[src/rtl/uart_pkg.sv]
// ---------------------------------------------------------------------------
// uart_pkg
// Shared UART definitions: the receive data width, the default depth of the
// receive FIFO, and the stored FIFO entry type (error flag + data byte).
// ---------------------------------------------------------------------------
package uart_pkg;

  localparam int UART_DATA_W        = 8;
  localparam int UART_RX_FIFO_DEPTH = 16;

  typedef struct packed {
    logic                   err;
    logic [UART_DATA_W-1:0] data;
  } rx_entry_t;

endpackage

[src/rtl/uart_rx_fifo_mem.sv]
// ---------------------------------------------------------------------------
// uart_rx_fifo_mem
// Storage array for the receive FIFO. It has one synchronous write port and
// one asynchronous read port. The storage cells have no reset, so pointer
// state alone decides which entries are valid.
//
// Optional build macro: UART_RX_FIFO_IRQ_EN adds a second asynchronous read
// port, pk_addr/pk_entry. The interrupt logic uses it to look ahead at the
// next head entry.
//
// Ports:
//   clk       system clock
//   wr_en     write strobe
//   wr_addr   write address
//   wr_entry  entry to store
//   rd_addr   read address (FIFO head)
//   rd_entry  entry at rd_addr
//   pk_addr   look-ahead read address   (UART_RX_FIFO_IRQ_EN only)
//   pk_entry  entry at pk_addr          (UART_RX_FIFO_IRQ_EN only)
// ---------------------------------------------------------------------------
module uart_rx_fifo_mem
  import uart_pkg::*;
#(
  parameter int DEPTH  = UART_RX_FIFO_DEPTH,
  parameter int ADDR_W = $clog2(DEPTH)
) (
  input  logic              clk,
  input  logic              wr_en,
  input  logic [ADDR_W-1:0] wr_addr,
  input  rx_entry_t         wr_entry,
  input  logic [ADDR_W-1:0] rd_addr,
  output rx_entry_t         rd_entry
`ifdef UART_RX_FIFO_IRQ_EN
  ,
  input  logic [ADDR_W-1:0] pk_addr,
  output rx_entry_t         pk_entry
`endif
);

  rx_entry_t mem [DEPTH];

  always_ff @(posedge clk) begin
    if (wr_en) begin
      mem[wr_addr] <= wr_entry;
    end
  end

  assign rd_entry = mem[rd_addr];

`ifdef UART_RX_FIFO_IRQ_EN
  assign pk_entry = mem[pk_addr];
`endif

endmodule

[src/rtl/uart_rx_fifo.sv]
// ---------------------------------------------------------------------------
// uart_rx_fifo
// Receive buffer placed downstream of the UART receiver. It captures one
// {err, data} entry on each 0->1 transition of rx_ready and holds the entries
// in a DEPTH-deep first-word-fall-through FIFO. The consumer reads them
// through a valid/ready port. The block also reports level, full, empty and
// a sticky overflow flag.
//
// Optional build macro: UART_RX_FIFO_IRQ_EN adds the THRESH parameter and a
// registered irq output.
//
// Ports:
//   clk       system clock
//   rst_n     asynchronous active-low reset
//   clr       synchronous flush; takes priority over write and pop
//   rx_data   received byte, sampled on the rising edge of rx_ready
//   rx_ready  byte-available flag from the receiver (level or pulse)
//   rx_err    parity/frame error for rx_data
//   rd_ready  consumer accepts the head entry
//   rd_valid  head entry available
//   rd_data   head data (zero when empty)
//   rd_err    head error flag (zero when empty)
//   level     entry count, 0..DEPTH
//   full      level == DEPTH
//   empty     level == 0
//   ovf_clr   clears overflow
//   overflow  sticky: a byte was dropped because the FIFO was full
//   irq       level >= THRESH, overflow, or error at head (macro only)
// ---------------------------------------------------------------------------
module uart_rx_fifo
  import uart_pkg::*;
#(
  parameter int DEPTH  = UART_RX_FIFO_DEPTH,
  parameter int DATA_W = UART_DATA_W,
`ifdef UART_RX_FIFO_IRQ_EN
  parameter int THRESH = DEPTH / 2,
`endif
  parameter int LVL_W  = $clog2(DEPTH) + 1
) (
  input  logic              clk,
  input  logic              rst_n,
  input  logic              clr,
  input  logic [DATA_W-1:0] rx_data,
  input  logic              rx_ready,
  input  logic              rx_err,
  input  logic              rd_ready,
  output logic              rd_valid,
  output logic [DATA_W-1:0] rd_data,
  output logic              rd_err,
  output logic [LVL_W-1:0]  level,
  output logic              full,
  output logic              empty,
  input  logic              ovf_clr,
  output logic              overflow
`ifdef UART_RX_FIFO_IRQ_EN
  ,
  output logic              irq
`endif
);

  localparam int               ADDR_W  = LVL_W - 1;
  localparam logic [LVL_W-1:0] PTR_ONE = LVL_W'(1);

  logic [LVL_W-1:0] wptr, rptr;
  logic [LVL_W-1:0] wptr_next, rptr_next;
  logic             rx_ready_q;
  logic             rx_rise, pop, wr_en, ovf_evt;
  logic             overflow_next;
  rx_entry_t        wr_entry, head;

  // Pointers carry one extra wrap bit. Equal pointers mean empty. Equal
  // addresses with different wrap bits mean full.
  assign level    = wptr - rptr;
  assign empty    = (wptr == rptr);
  assign full     = (wptr[LVL_W-1] != rptr[LVL_W-1]) &&
                    (wptr[ADDR_W-1:0] == rptr[ADDR_W-1:0]);
  assign rd_valid = ~empty;

  assign rx_rise  = rx_ready & ~rx_ready_q;
  assign pop      = rd_valid & rd_ready;
  // When the FIFO is full, a pop in the same cycle frees the slot that this
  // write fills.
  assign wr_en    = rx_rise & (~full | pop) & ~clr;
  assign ovf_evt  = rx_rise & full & ~pop;

  always_comb begin
    wr_entry      = '0;
    wr_entry.err  = rx_err;
    wr_entry.data = rx_data;
  end

  always_comb begin
    wptr_next     = wptr;
    rptr_next     = rptr;
    overflow_next = overflow;
    if (clr) begin
      wptr_next     = '0;
      rptr_next     = '0;
      overflow_next = 1'b0;
    end else begin
      if (wr_en) wptr_next = wptr + PTR_ONE;
      if (pop)   rptr_next = rptr + PTR_ONE;
      // A new overflow wins over a simultaneous ovf_clr.
      if (ovf_evt)      overflow_next = 1'b1;
      else if (ovf_clr) overflow_next = 1'b0;
    end
  end

  // The edge register keeps tracking rx_ready through clr. A level held
  // across a flush is therefore not written a second time.
  always_ff @(posedge clk or negedge rst_n) begin
    if (!rst_n) begin
      wptr       <= '0;
      rptr       <= '0;
      overflow   <= 1'b0;
      rx_ready_q <= 1'b0;
    end else begin
      wptr       <= wptr_next;
      rptr       <= rptr_next;
      overflow   <= overflow_next;
      rx_ready_q <= rx_ready;
    end
  end

`ifdef UART_RX_FIFO_IRQ_EN
  rx_entry_t        pk_entry;
  logic [LVL_W-1:0] level_next;
  logic             head_err_next;
  logic             irq_next;

  uart_rx_fifo_mem #(
    .DEPTH (DEPTH),
    .ADDR_W(ADDR_W)
  ) u_mem (
    .clk     (clk),
    .wr_en   (wr_en),
    .wr_addr (wptr[ADDR_W-1:0]),
    .wr_entry(wr_entry),
    .rd_addr (rptr[ADDR_W-1:0]),
    .rd_entry(head),
    .pk_addr (rptr_next[ADDR_W-1:0]),
    .pk_entry(pk_entry)
  );

  // If this cycle's write lands on the next head slot (the FIFO drains to
  // empty and refills), the memory still holds the old value. In that case
  // take the error flag straight from the input.
  always_comb begin
    level_next    = wptr_next - rptr_next;
    head_err_next = (wr_en && (rptr_next == wptr)) ? rx_err : pk_entry.err;
    irq_next      = (level_next >= LVL_W'(THRESH)) | overflow_next |
                    (head_err_next & (level_next != '0));
  end

  always_ff @(posedge clk or negedge rst_n) begin
    if (!rst_n) irq <= 1'b0;
    else        irq <= irq_next;
  end
`else
  uart_rx_fifo_mem #(
    .DEPTH (DEPTH),
    .ADDR_W(ADDR_W)
  ) u_mem (
    .clk     (clk),
    .wr_en   (wr_en),
    .wr_addr (wptr[ADDR_W-1:0]),
    .wr_entry(wr_entry),
    .rd_addr (rptr[ADDR_W-1:0]),
    .rd_entry(head)
  );
`endif

  // Mask the head while the FIFO is empty so that the outputs read zero
  // instead of stale storage.
  assign rd_data = empty ? '0   : head.data;
  assign rd_err  = empty ? 1'b0 : head.err;

endmodule

[config.mk]
export PLATFORM = ihp-sg13g2
export DESIGN_NAME = uart_rx_fifo
export DESIGN_NICKNAME = d
export VERILOG_FILES = /design/src/rtl/uart_pkg.sv /design/src/rtl/uart_rx_fifo_mem.sv /design/src/rtl/uart_rx_fifo.sv
export SDC_FILE = /design/constraint.sdc
export NUM_CORES = 1
export LEC_CHECK = 0
export BUFFER_PORTS_ARGS = -buffer_cell sg13g2_buf_4
export CAP_MARGIN = 30
export CORE_MARGIN = 20
export CORE_UTILIZATION = 51
export CTS_CLUSTER_DIAMETER = 100
export DETAILED_ROUTE_END_ITERATION = 8
export GPL_TIMING_DRIVEN = 0
export MAX_ROUTING_LAYER = Metal4
export PLACE_DENSITY = 0.71
export SLEW_MARGIN = 10
export SYNTH_ARGS = -nofsm -noshare
export SYNTH_HDL_FRONTEND = slang
export SYNTH_SLANG_ARGS = --single-unit
export TNS_END_PERCENT = 50
[constraint.sdc]
create_clock -name clk -period 1.9 [get_ports clk]
set_input_delay 0.19 -clock clk [delete_from_list [all_inputs] [get_ports clk]]
set_output_delay 0.19 -clock clk [all_outputs]
set_load 0.005 [all_outputs]
==> impl_metrics.py, run 1 <==
metrics = {
    "clocking": {
        "clock_sinks": 156,
        "root_buffer": "buf_8",
        "cts_buffer_depth": 3,
        "insertion_delay_ps": 370,
        "clkTransAtPathRegs_ps": 20,
        "cts_tree": "built",
        "htreeDepth": 5,
        "cts_buffers": 49,
    },
    "worst_setup_path": {
        "crit_buf_inv": 7,
        "worstPathRequired_ps": 2150,
        "path_delay_family": "buffers and inverters",
        "worstPathMaxFanout": 8,
        "path_cells": "buf_8, buf_4, xnor2_1, and4_1, buf_4, and2_2, buf_8, buf_1, or4_1, buf_8, buf_4, mux2_1",
        "startpoint_type": "flop",
        "cpMaxStageDelayCell": "dfrbpq_1",
        "arrival_ps": 2040,
        "end_kind": "flop",
        "crit_path_max_incr_delay_ps": 190,
        "path_class": "reg2reg",
    },
    "sta": {
        "setup_slack_ps": 105,
        "maxSlewHeadroom": 0.852,
        "setup_viol": 0,
        "post-route-min-period_ps": 1790,
        "rsz0062_at_grt": "no",
        "hold_viol": 0,
        "clock.fmax_ghz": 0.557,
        "holdWs_ps": 58.1,
        "slew_violations": 0,
        "post-route-period-util": 0.945,
        "drv_fanout": 1,
        "clock_skew_ps": 9.07,
        "tightest_slew_ps": 371,
    },
    "power_and_ir_drop": {
        "p_leak_nw": 684,
        "power.density_mw_per_mm2": 533,
        "vdd.ir_drop.worst_mv": 6.40,
    },
    "route": {
        "drc": 0,
        "drt-initial-drc-count": 225,
        "antenna_left": 0,
        "drt-total-wl_um": 26900,
        "vias": 4877,
        "drt-vias-per-instance": 6.18,
        "post_drt_wl_per_cell_um": 34.1,
        "firstDrtPassIters": 4,
    },
    "yosys": {
        "synthDistinctLibCells": 30,
        "synthTopCellsByArea": "dfrbpq_1, mux2_1, mux4_1",
        "syn_inst": 522,
        "synth.cell_area_mm2": 0.0136,
        "yosys_warnings": 1,
        "ys_seq_area_frac": 0.562,
        "synth_top_area_frac": 0.562,
        "synth_common_cells": "dfrbpq_1, mux2_1, mux4_1, buf_1, a21oi_1",
        "synth.largest_area_cell": "dfrbpq_1",
        "synth.most_common_cell": "dfrbpq_1",
        "ys.flop_type": "dfrbpq_1",
        "ys_seq_elements": 156,
        "syn_avg_cell_area_um2": 26.1,
    },
    "die": {
        "boundaryPins": 33,
        "nWellTaps": 0,
        "fp.coreArea_mm2": 0.0258,
        "rows": 42,
        "die_area_mm2": 0.0413,
        "fp.dieW_um": 203,
        "die_h_um": 203,
        "initial_core_util": 0.527,
    },
    "worst_hold_path": {
        "worstHoldPathType": "in2reg",
    },
    "global_route": {
        "antenna_found_initial": 0,
        "grt_max_degree": 17,
        "grt_pass1_wl_um": 39900,
        "grt-ovfl-total": 0,
        "grt_usage": 0.121,
        "grt_pass1_vias": 5225,
    },
    "placed_design": {
        "post-dp-hpwl_um": 19500,
        "preCtsSetupSlack_ps": -231,
        "io_buffer_count": 23,
        "globalplace.congestion": 0.613,
    },
    "cells_and_area": {
        "antenna_cells": 0,
        "drive_above_1_share": 0.171,
        "nFillCells": 1144,
        "final_nets": 802,
        "synthToLayoutAreaGrowth_pct": 25.2,
        "fin_util": 0.660,
    },
    "status": {
        "violations": "max-fanout violations",
        "outcome": "complete, but fails checks",
    },
    "job": {
        "max-cap-violations": 0,
    },
}
## state kept, by name, summed over array words and instances (netlist names)
name / flops
rx_ready_q: 1
u_mem.mem: 144
overflow: 1
rptr: 5
wptr: 5
## cells in the final DEF (no fill, tap or decap), drive strengths merged, types with 5 or more instances in the layout
cell type,Yosys,routed
buf,59,178
dfrbpq,156,156
mux2,144,144
tiehi,1,144
mux4,36,36
a21oi,20,20
a22oi,19,19
nor3,11,11
xnor2,10,10
nor2,10,10
inv,5,9
nand2b,7,7
nor2b,7,7
nand2,6,6
o21ai,6,6
nand3,5,5
## repair_timing
action	4_1_cts	5_1_grt
pin swaps	1	2
setup buffers	2	0
endpoints found under the setup margin	118	90
hold endpoints to repair	1	0
cloned	0	0
hold buffers	1	0
resized for setup	27	21
## layer usage
metal	global-route usage	routed length, µm	vias to the layer above
Metal3	0.140	11700	100
Metal4	0.00425	887	0
Metal2	0.215	14300	2318
Metal5	-	0	-
Metal1	-	-	2459
## cells by family after synthesis
logic type,after synthesis,share of synthesized area
other cells,1,0.000534
mux,180,0.293
simple gates,62,0.0448
xor+xnor,12,0.0128
flops,156,0.562
compound gates,47,0.0344
buf+inv,64,0.0528
## path summary, 6_finish.rpt
check	start	to	slack [ps]	cells after the start
max	rptr[2]$_DFFE_PN0P_	u_mem.mem[1][5]$_DFFE_PP_	110	12
min	ovf_clr	overflow$_DFFE_PN0P_	60	4
max reg2reg	rptr[2]$_DFFE_PN0P_	u_mem.mem[1][5]$_DFFE_PP_	110	12
min reg2reg	u_mem.mem[1][3]$_DFFE_PP_	u_mem.mem[1][3]$_DFFE_PP_	320	1
max in group asynchronous	rst_n	rptr[1]$_DFFE_PN0P_	1590	2
min in group asynchronous	rst_n	wptr[4]$_DFFE_PN0P_	160	2
## layout make-up
class / count / area [µm²] / share of cell area
sequential: 156 / 7640 / 0.449
inverter: 5 / 27.2 / 0.00160
clock buffer: 49 / 1500 / 0.0883
multi-input combinational: 301 / 5240 / 0.308
buffer: 58 / 708 / 0.0415
timing repair buffer: 72 / 847 / 0.0497
clock inverter: 4 / 21.8 / 0.00128
tie: 144 / 1050 / 0.0613
## worst min-delay path: stages
cell and delay [ps]:
buf_4 60, inv_1 30, a22oi_1 70, nor2_1 40
## metrics by stage
step	setup TNS [ps]	cells	instance area [µm²]	total power, mW
finish	0	789	17000	9.09
global route	0	789	17000	9.33
CTS	0	789	16900	9.09
detailed placement	-13530	734	15300	5.46
floorplan	0	665	14600	5.22
global placement	0	688	15000	5.43
## report_power, final
part / total, mW / internal [mW] / switching, mW
clock: 3.62 / 2.50 / 1.12
sequential: 4.65 / 4.61 / 0.0432
combinational: 0.816 / 0.495 / 0.321
total: 9.09 / 7.60 / 1.48
Power figures use the tool's default switching activity.
==> run 2: changes to the inputs <==
--- a/config.mk
+++ b/config.mk
@@ -14,6 +14,7 @@
 export GPL_TIMING_DRIVEN = 0
 export MAX_ROUTING_LAYER = Metal4
 export PLACE_DENSITY = 0.71
+export RECOVER_POWER = 50
 export SLEW_MARGIN = 10
 export SYNTH_ARGS = -nofsm -noshare
 export SYNTH_HDL_FRONTEND = slang
==> run 2 against run 1 <==
Net effect: the run still ends with max-fanout violations unresolved; flip-flop and latch count stayed put; die area stayed put; clock power about the same; total power is essentially flat; global-route usage unchanged; sequential power is essentially flat; count of clock-buffer cells in the layout is the same; combinational power hardly changed; worst hold slack better by 0.81 ps; critical endpoint is now u_mem.mem[13][4]$_DFFE_PP_; largest cell class unchanged; register-to-register slack hardly changed; sequential share of layout area grew 0.11 points.
==> impl_metrics.py, run 2 (same netlist as run 1, synthesis figures left out) <==
metrics = {
    "route": {
        "antenna_left": 0,
        "post_drt_wl_per_cell_um": 34.0,
        "drc": 0,
        "drt-initial-drc-count": 204,
        "firstDrtPassIters": 4,
        "vias": 4886,
        "drt-total-wl_um": 26800,
        "drt-vias-per-instance": 6.19,
    },
    "worst_setup_path": {
        "arrival_ps": 2050,
        "startpoint_type": "flop",
        "path_class": "reg2reg",
        "timing.rr.start": "rptr[2]$_DFFE_PN0P_",
        "ff2ff_path_depth": 12,
        "r2r_slack_ps": 100,
        "end_kind": "flop",
        "worstPathRequired_ps": 2150,
        "worstPathMaxFanout": 8,
        "endpoint": "u_mem.mem[13][4]$_DFFE_PP_",
        "cp-startpoint": "rptr[2]$_DFFE_PN0P_",
        "r2r_end": "u_mem.mem[13][4]$_DFFE_PP_",
    },
    "cells_and_area": {
        "drive_above_1_share": 0.163,
        "largest_reg_flops": 144,
        "antenna_cells": 0,
        "fin_area_mm2": 0.0170,
        "fin_util": 0.658,
        "final_common_cell": "dfrbpq_1",
        "synthToLayoutAreaGrowth_pct": 24.9,
        "regMostFlops": "u_mem.mem",
        "most-common-layout-cells": "dfrbpq_1, mux2_1, tiehi",
        "final_nets": 802,
        "reg_top3": "u_mem.mem: 144 flops, rptr: 5 flops, wptr: 5 flops",
    },
    "power_and_ir_drop": {
        "p_leak_nw": 685,
        "vdd.ir_drop.worst_mv": 6.41,
        "power.density_mw_per_mm2": 534,
    },
    "sta": {
        "post-route-min-period_ps": 1800,
        "setup_viol": 0,
        "clock_skew_ps": 8.63,
        "hold_viol": 0,
        "clock.fmax_ghz": 0.555,
        "post-route-period-util": 0.949,
        "tightest_slew_ps": 374,
        "drv_fanout": 1,
        "slew_violations": 0,
        "maxSlewHeadroom": 0.851,
        "rsz0062_at_grt": "no",
    },
    "status": {
        "outcome": "complete, but fails checks",
        "violations": "max-fanout violations",
    },
    "clocking": {
        "cts_buffers": 49,
        "root_buffer": "buf_8",
        "cts_buffer_depth": 3,
        "htreeDepth": 5,
        "insertion_delay_ps": 370,
        "clkTransAtPathRegs_ps": 20,
        "clock_sinks": 156,
        "cts_tree": "built",
    },
    "placed_design": {
        "globalplace.congestion": 0.613,
        "placed_area_mm2": 0.0153,
        "io_buffer_count": 23,
        "post-dp-hpwl_um": 19500,
    },
    "die": {
        "die_h_um": 203,
        "die_area_mm2": 0.0413,
        "nWellTaps": 0,
        "fp.coreArea_mm2": 0.0258,
        "rows": 42,
        "boundaryPins": 33,
        "fp.dieW_um": 203,
        "initial_core_util": 0.527,
    },
    "job": {
        "max-cap-violations": 0,
    },
    "global_route": {
        "grt_pass1_wl_um": 39900,
        "antenna_found_initial": 0,
        "grt-ovfl-total": 0,
        "grt_usage": 0.121,
        "grt_max_degree": 17,
        "grt_pass1_vias": 5225,
    },
    "worst_hold_path": {
        "worstHoldPathType": "in2reg",
    },
}
==> run 2: cell types whose count changed in the layout (fill, tap and decap cells not counted) <==
cell / before / now
dlygate4sd2_1: 0 / 2
buf_4: 52 / 47
nor4_2: 3 / 1
buf_1: 49 / 51
buf_2: 16 / 17
nor4_1: 0 / 2
==> run 2: how the worst min path moves through the flow <==
stage                  start                   end  slack [ps]  cells past startpoint
finish               ovf_clr  overflow$_DFFE_PN0P_          60                      4
floorplan           rx_ready  rx_ready_q$_DFF_PN0_         220                      0
global placement    rx_ready  rx_ready_q$_DFF_PN0_         290                      1
detailed placement  rx_ready  rx_ready_q$_DFF_PN0_         290                      1
CTS                  ovf_clr  overflow$_DFFE_PN0P_          30                      4
global route         ovf_clr  overflow$_DFFE_PN0P_          30                      4
==> run 2: cell type report <==
type | count | area, µm²
Multi-Input combinational cell | 301 | 5220
Tie cell | 144 | 1050
Fill cell | 1149 | 8840
Clock inverter | 4 | 21.8
Timing Repair Buffer | 72 | 827
Clock buffer | 49 | 1500
Sequential cell | 156 | 7640
Buffer | 58 | 708
Inverter | 5 | 27.2
==> run 2: per-layer routing <==
| layer | wire (µm) | global-route usage | up-vias |
|---|---|---|---|
| Metal1 | - | - | 2459 |
| Metal2 | 14400 | 0.215 | 2328 |
| Metal3 | 11600 | 0.140 | 99 |
| Metal4 | 811 | 0.00425 | 0 |
| Metal5 | 0 | - | - |
==> run 2: report_power, final <==
part           switching, mW  internal (mW)
Sequential            0.0427           4.61
Clock                   1.12           2.50
Combinational          0.320          0.493
==> run 2: repair_timing <==
item / in CTS / in global routing
endpoints found under the setup margin: 118 / 90
setup buffers: 2 / 0
gates resized for setup: 27 / 21
endpoints found under the hold margin: 1 / 0
hold buffers: 1 / 0
pin swaps: 1 / 2
==> run 2: worst max-delay path, cell delays in order, from the launching register on <==
cell and delay (ps):
dfrbpq_1 190, buf_8 80, buf_4 100, xnor2_1 90, and4_1 100, buf_4 80
and2_2 100, buf_8 80, buf_1 140, nor4_1 210, buf_4 160, buf_2 160
mux2_1 200
==> run 2: through the flow <==
step	setup WS (ps)	setup TNS, ps	hold slack (ps)	power [mW]	instances
3_5_place_dp	-231	-13530	293	5.46	734
5_1_grt	0.444	0	26.0	9.32	789
3_3_place_gp	171	0	291	5.43	688
4_1_cts	1.17	0	32.0	9.09	789
6_report	96.6	0	58.9	9.08	789
2_1_floorplan	623	0	222	5.22	665
==> run 3: changes to the inputs <==
--- a/config.mk
+++ b/config.mk
@@ -6,9 +6,10 @@
 export NUM_CORES = 1
 export LEC_CHECK = 0
 export BUFFER_PORTS_ARGS = -buffer_cell sg13g2_buf_4
-export CAP_MARGIN = 30
+export CAP_MARGIN = 25
 export CORE_MARGIN = 20
 export CORE_UTILIZATION = 51
+export CTS_BUF_LIST = sg13g2_buf_8
 export CTS_CLUSTER_DIAMETER = 100
 export DETAILED_ROUTE_END_ITERATION = 8
 export GPL_TIMING_DRIVEN = 0
==> run 3 against run 2 <==
Net effect: the flow still finishes with violations (max-fanout violations); register-to-register slack got worse by 90 ps; total power fell by 7.7%; combinational power rose by 3.1%; utilization fell by 1.1 points; flip-flop and latch count did not move; non-clock buffer count rose by 12; count of clock-buffer cells in the layout did not move; first-iteration DRC count rose by 32%; sequential share of layout area rose by 0.76 points; via count rose by 0.86%.
==> impl_metrics.py, run 3 (same netlist as run 1, synthesis figures left out) <==
metrics = {
    "status": {
        "outcome": "complete, but fails checks",
        "violations": "max-fanout violations",
    },
    "clocking": {
        "insertion_delay_ps": 310,
        "clock_sinks": 156,
        "cts_buffers": 49,
        "clkTransAtPathRegs_ps": 20,
        "htreeDepth": 5,
        "cts_buffer_depth": 3,
        "root_buffer": "buf_8",
        "cts_tree": "built",
    },
    "placed_design": {
        "io_buffer_count": 23,
        "placed_area_mm2": 0.0153,
        "post-dp-hpwl_um": 19500,
        "globalplace.congestion": 0.613,
    },
    "die": {
        "fp.coreArea_mm2": 0.0258,
        "die_area_mm2": 0.0413,
        "fp.dieW_um": 203,
        "initial_core_util": 0.527,
        "boundaryPins": 33,
        "rows": 42,
        "die_h_um": 203,
        "nWellTaps": 0,
    },
    "global_route": {
        "grt_max_degree": 17,
        "grt_pass1_vias": 5205,
        "grt-ovfl-total": 0,
        "grt_pass1_wl_um": 39700,
        "grt_usage": 0.121,
        "antenna_found_initial": 0,
    },
    "worst_hold_path": {
        "worstHoldPathType": "in2reg",
        "hp-start": "ovf_clr",
    },
    "route": {
        "firstDrtPassIters": 4,
        "post_drt_wl_per_cell_um": 33.5,
        "drt-total-wl_um": 26900,
        "antenna_left": 0,
        "vias": 4928,
        "drt-vias-per-instance": 6.15,
        "drt-initial-drc-count": 269,
        "drc": 0,
    },
    "worst_setup_path": {
        "startpoint_type": "flop",
        "arrival_ps": 2070,
        "cp-startpoint": "rptr[2]$_DFFE_PN0P_",
        "worstPathMaxFanout": 8,
        "timing.rr.start": "rptr[2]$_DFFE_PN0P_",
        "path_class": "reg2reg",
        "worstPathRequired_ps": 2080,
        "end_kind": "flop",
    },
    "job": {
        "max-cap-violations": 0,
    },
    "sta": {
        "maxSlewHeadroom": 0.853,
        "tightest_slew_ps": 369,
        "hold_viol": 0,
        "post-route-period-util": 0.996,
        "setup_viol": 0,
        "post-route-min-period_ps": 1890,
        "clock.fmax_ghz": 0.528,
        "clock_skew_ps": 7.59,
        "tns_ps": 0,
        "drv_fanout": 1,
        "rsz0062_at_grt": "yes",
        "holdWs_ps": 123,
        "slew_violations": 0,
    },
    "cells_and_area": {
        "largest_reg_flops": 144,
        "antenna_cells": 0,
        "final_nets": 814,
        "nFillCells": 1174,
        "reg_top3": "u_mem.mem: 144 flops, rptr: 5 flops, wptr: 5 flops",
        "fin_area_mm2": 0.0167,
        "final_common_cell": "dfrbpq_1",
        "drive_above_1_share": 0.160,
        "synthToLayoutAreaGrowth_pct": 22.9,
        "most-common-layout-cells": "dfrbpq_1, mux2_1, tiehi",
        "regMostFlops": "u_mem.mem",
    },
    "power_and_ir_drop": {
        "p_total_mw": 8.39,
        "power.density_mw_per_mm2": 502,
        "vdd.ir_drop.worst_mv": 8.41,
        "p_leak_nw": 691,
    },
}
## run 3: changes by cell type in the layout (fill, tap and decap cells not counted)
cell and change:
nor4_2 +2, buf_1 +15, buf_4 -7, nor4_1 -2
buf_8 +16, buf_2 +4, buf_16 -16
## run 3: report_power, final
group	switching (mW)	internal (mW)
sequential	0.0425	4.61
clock	1.00	1.89
combinational	0.331	0.507
## run 3: critical path, stage by stage (launching register included)
cell      delay (ps)
dfrbpq_1         190
buf_8             80
buf_4            100
xnor2_1          100
and4_1           170
buf_4            110
and2_2           170
buf_1            100
buf_1             80
buf_1             80
buf_1             70
buf_1             60
buf_1             70
buf_1             70
buf_1             60
buf_1             70
buf_1             60
or3_1             80
a21oi_1           50
## run 3: layout make-up
cell class              count  area [µm²]  share of cell area
multi-input cells         301        5240               0.314
repair buffers             84         878              0.0525
inverters                   5        27.2             0.00163
clock buffers              49        1160              0.0691
flip-flops and latches    156        7640               0.457
tie cells                 144        1050              0.0625
plain buffers              58         700              0.0419
clock inverters             4        21.8             0.00130
## run 3: stage by stage
| step | instances | worst slack (ps) | util |
|---|---|---|---|
| 4_1_cts | 788 | 1.18 | 0.641 |
| 6_report | 801 | 6.99 | 0.647 |
| 2_1_floorplan | 665 | 623 | - |
| 3_5_place_dp | 734 | -231 | 0.593 |
| 3_3_place_gp | 688 | 171 | 0.580 |
| 5_1_grt | 801 | -83.3 | 0.647 |
## run 3: path summary, 6_finish.rpt
| path | to | slack (ps) | depth (start not counted) |
|---|---|---|---|
| setup / recovery | rptr[2]$_DFFE_PN0P_ | 7 | 18 |
| hold / removal | overflow$_DFFE_PN0P_ | 120 | 4 |
| setup reg to reg | rptr[2]$_DFFE_PN0P_ | 7 | 18 |
| hold reg to reg | u_mem.mem[1][3]$_DFFE_PP_ | 310 | 1 |
| max in group asynchronous | rptr[1]$_DFFE_PN0P_ | 1530 | 2 |
| min in group asynchronous | wptr[4]$_DFFE_PN0P_ | 240 | 2 |
## run 3: metal layers
metal	global-route usage	routed length [µm]
Metal5	-	0
Metal4	0.00308	927
Metal3	0.139	11700
Metal2	0.216	14200
## run 3: what timing repair did
item	CTS	global route
setup buffers	1	13
pin swaps	1	0
endpoints found under the hold margin	1	0
setup endpoints to repair	115	81
hold buffers	1	0
gates resized for setup	25	12
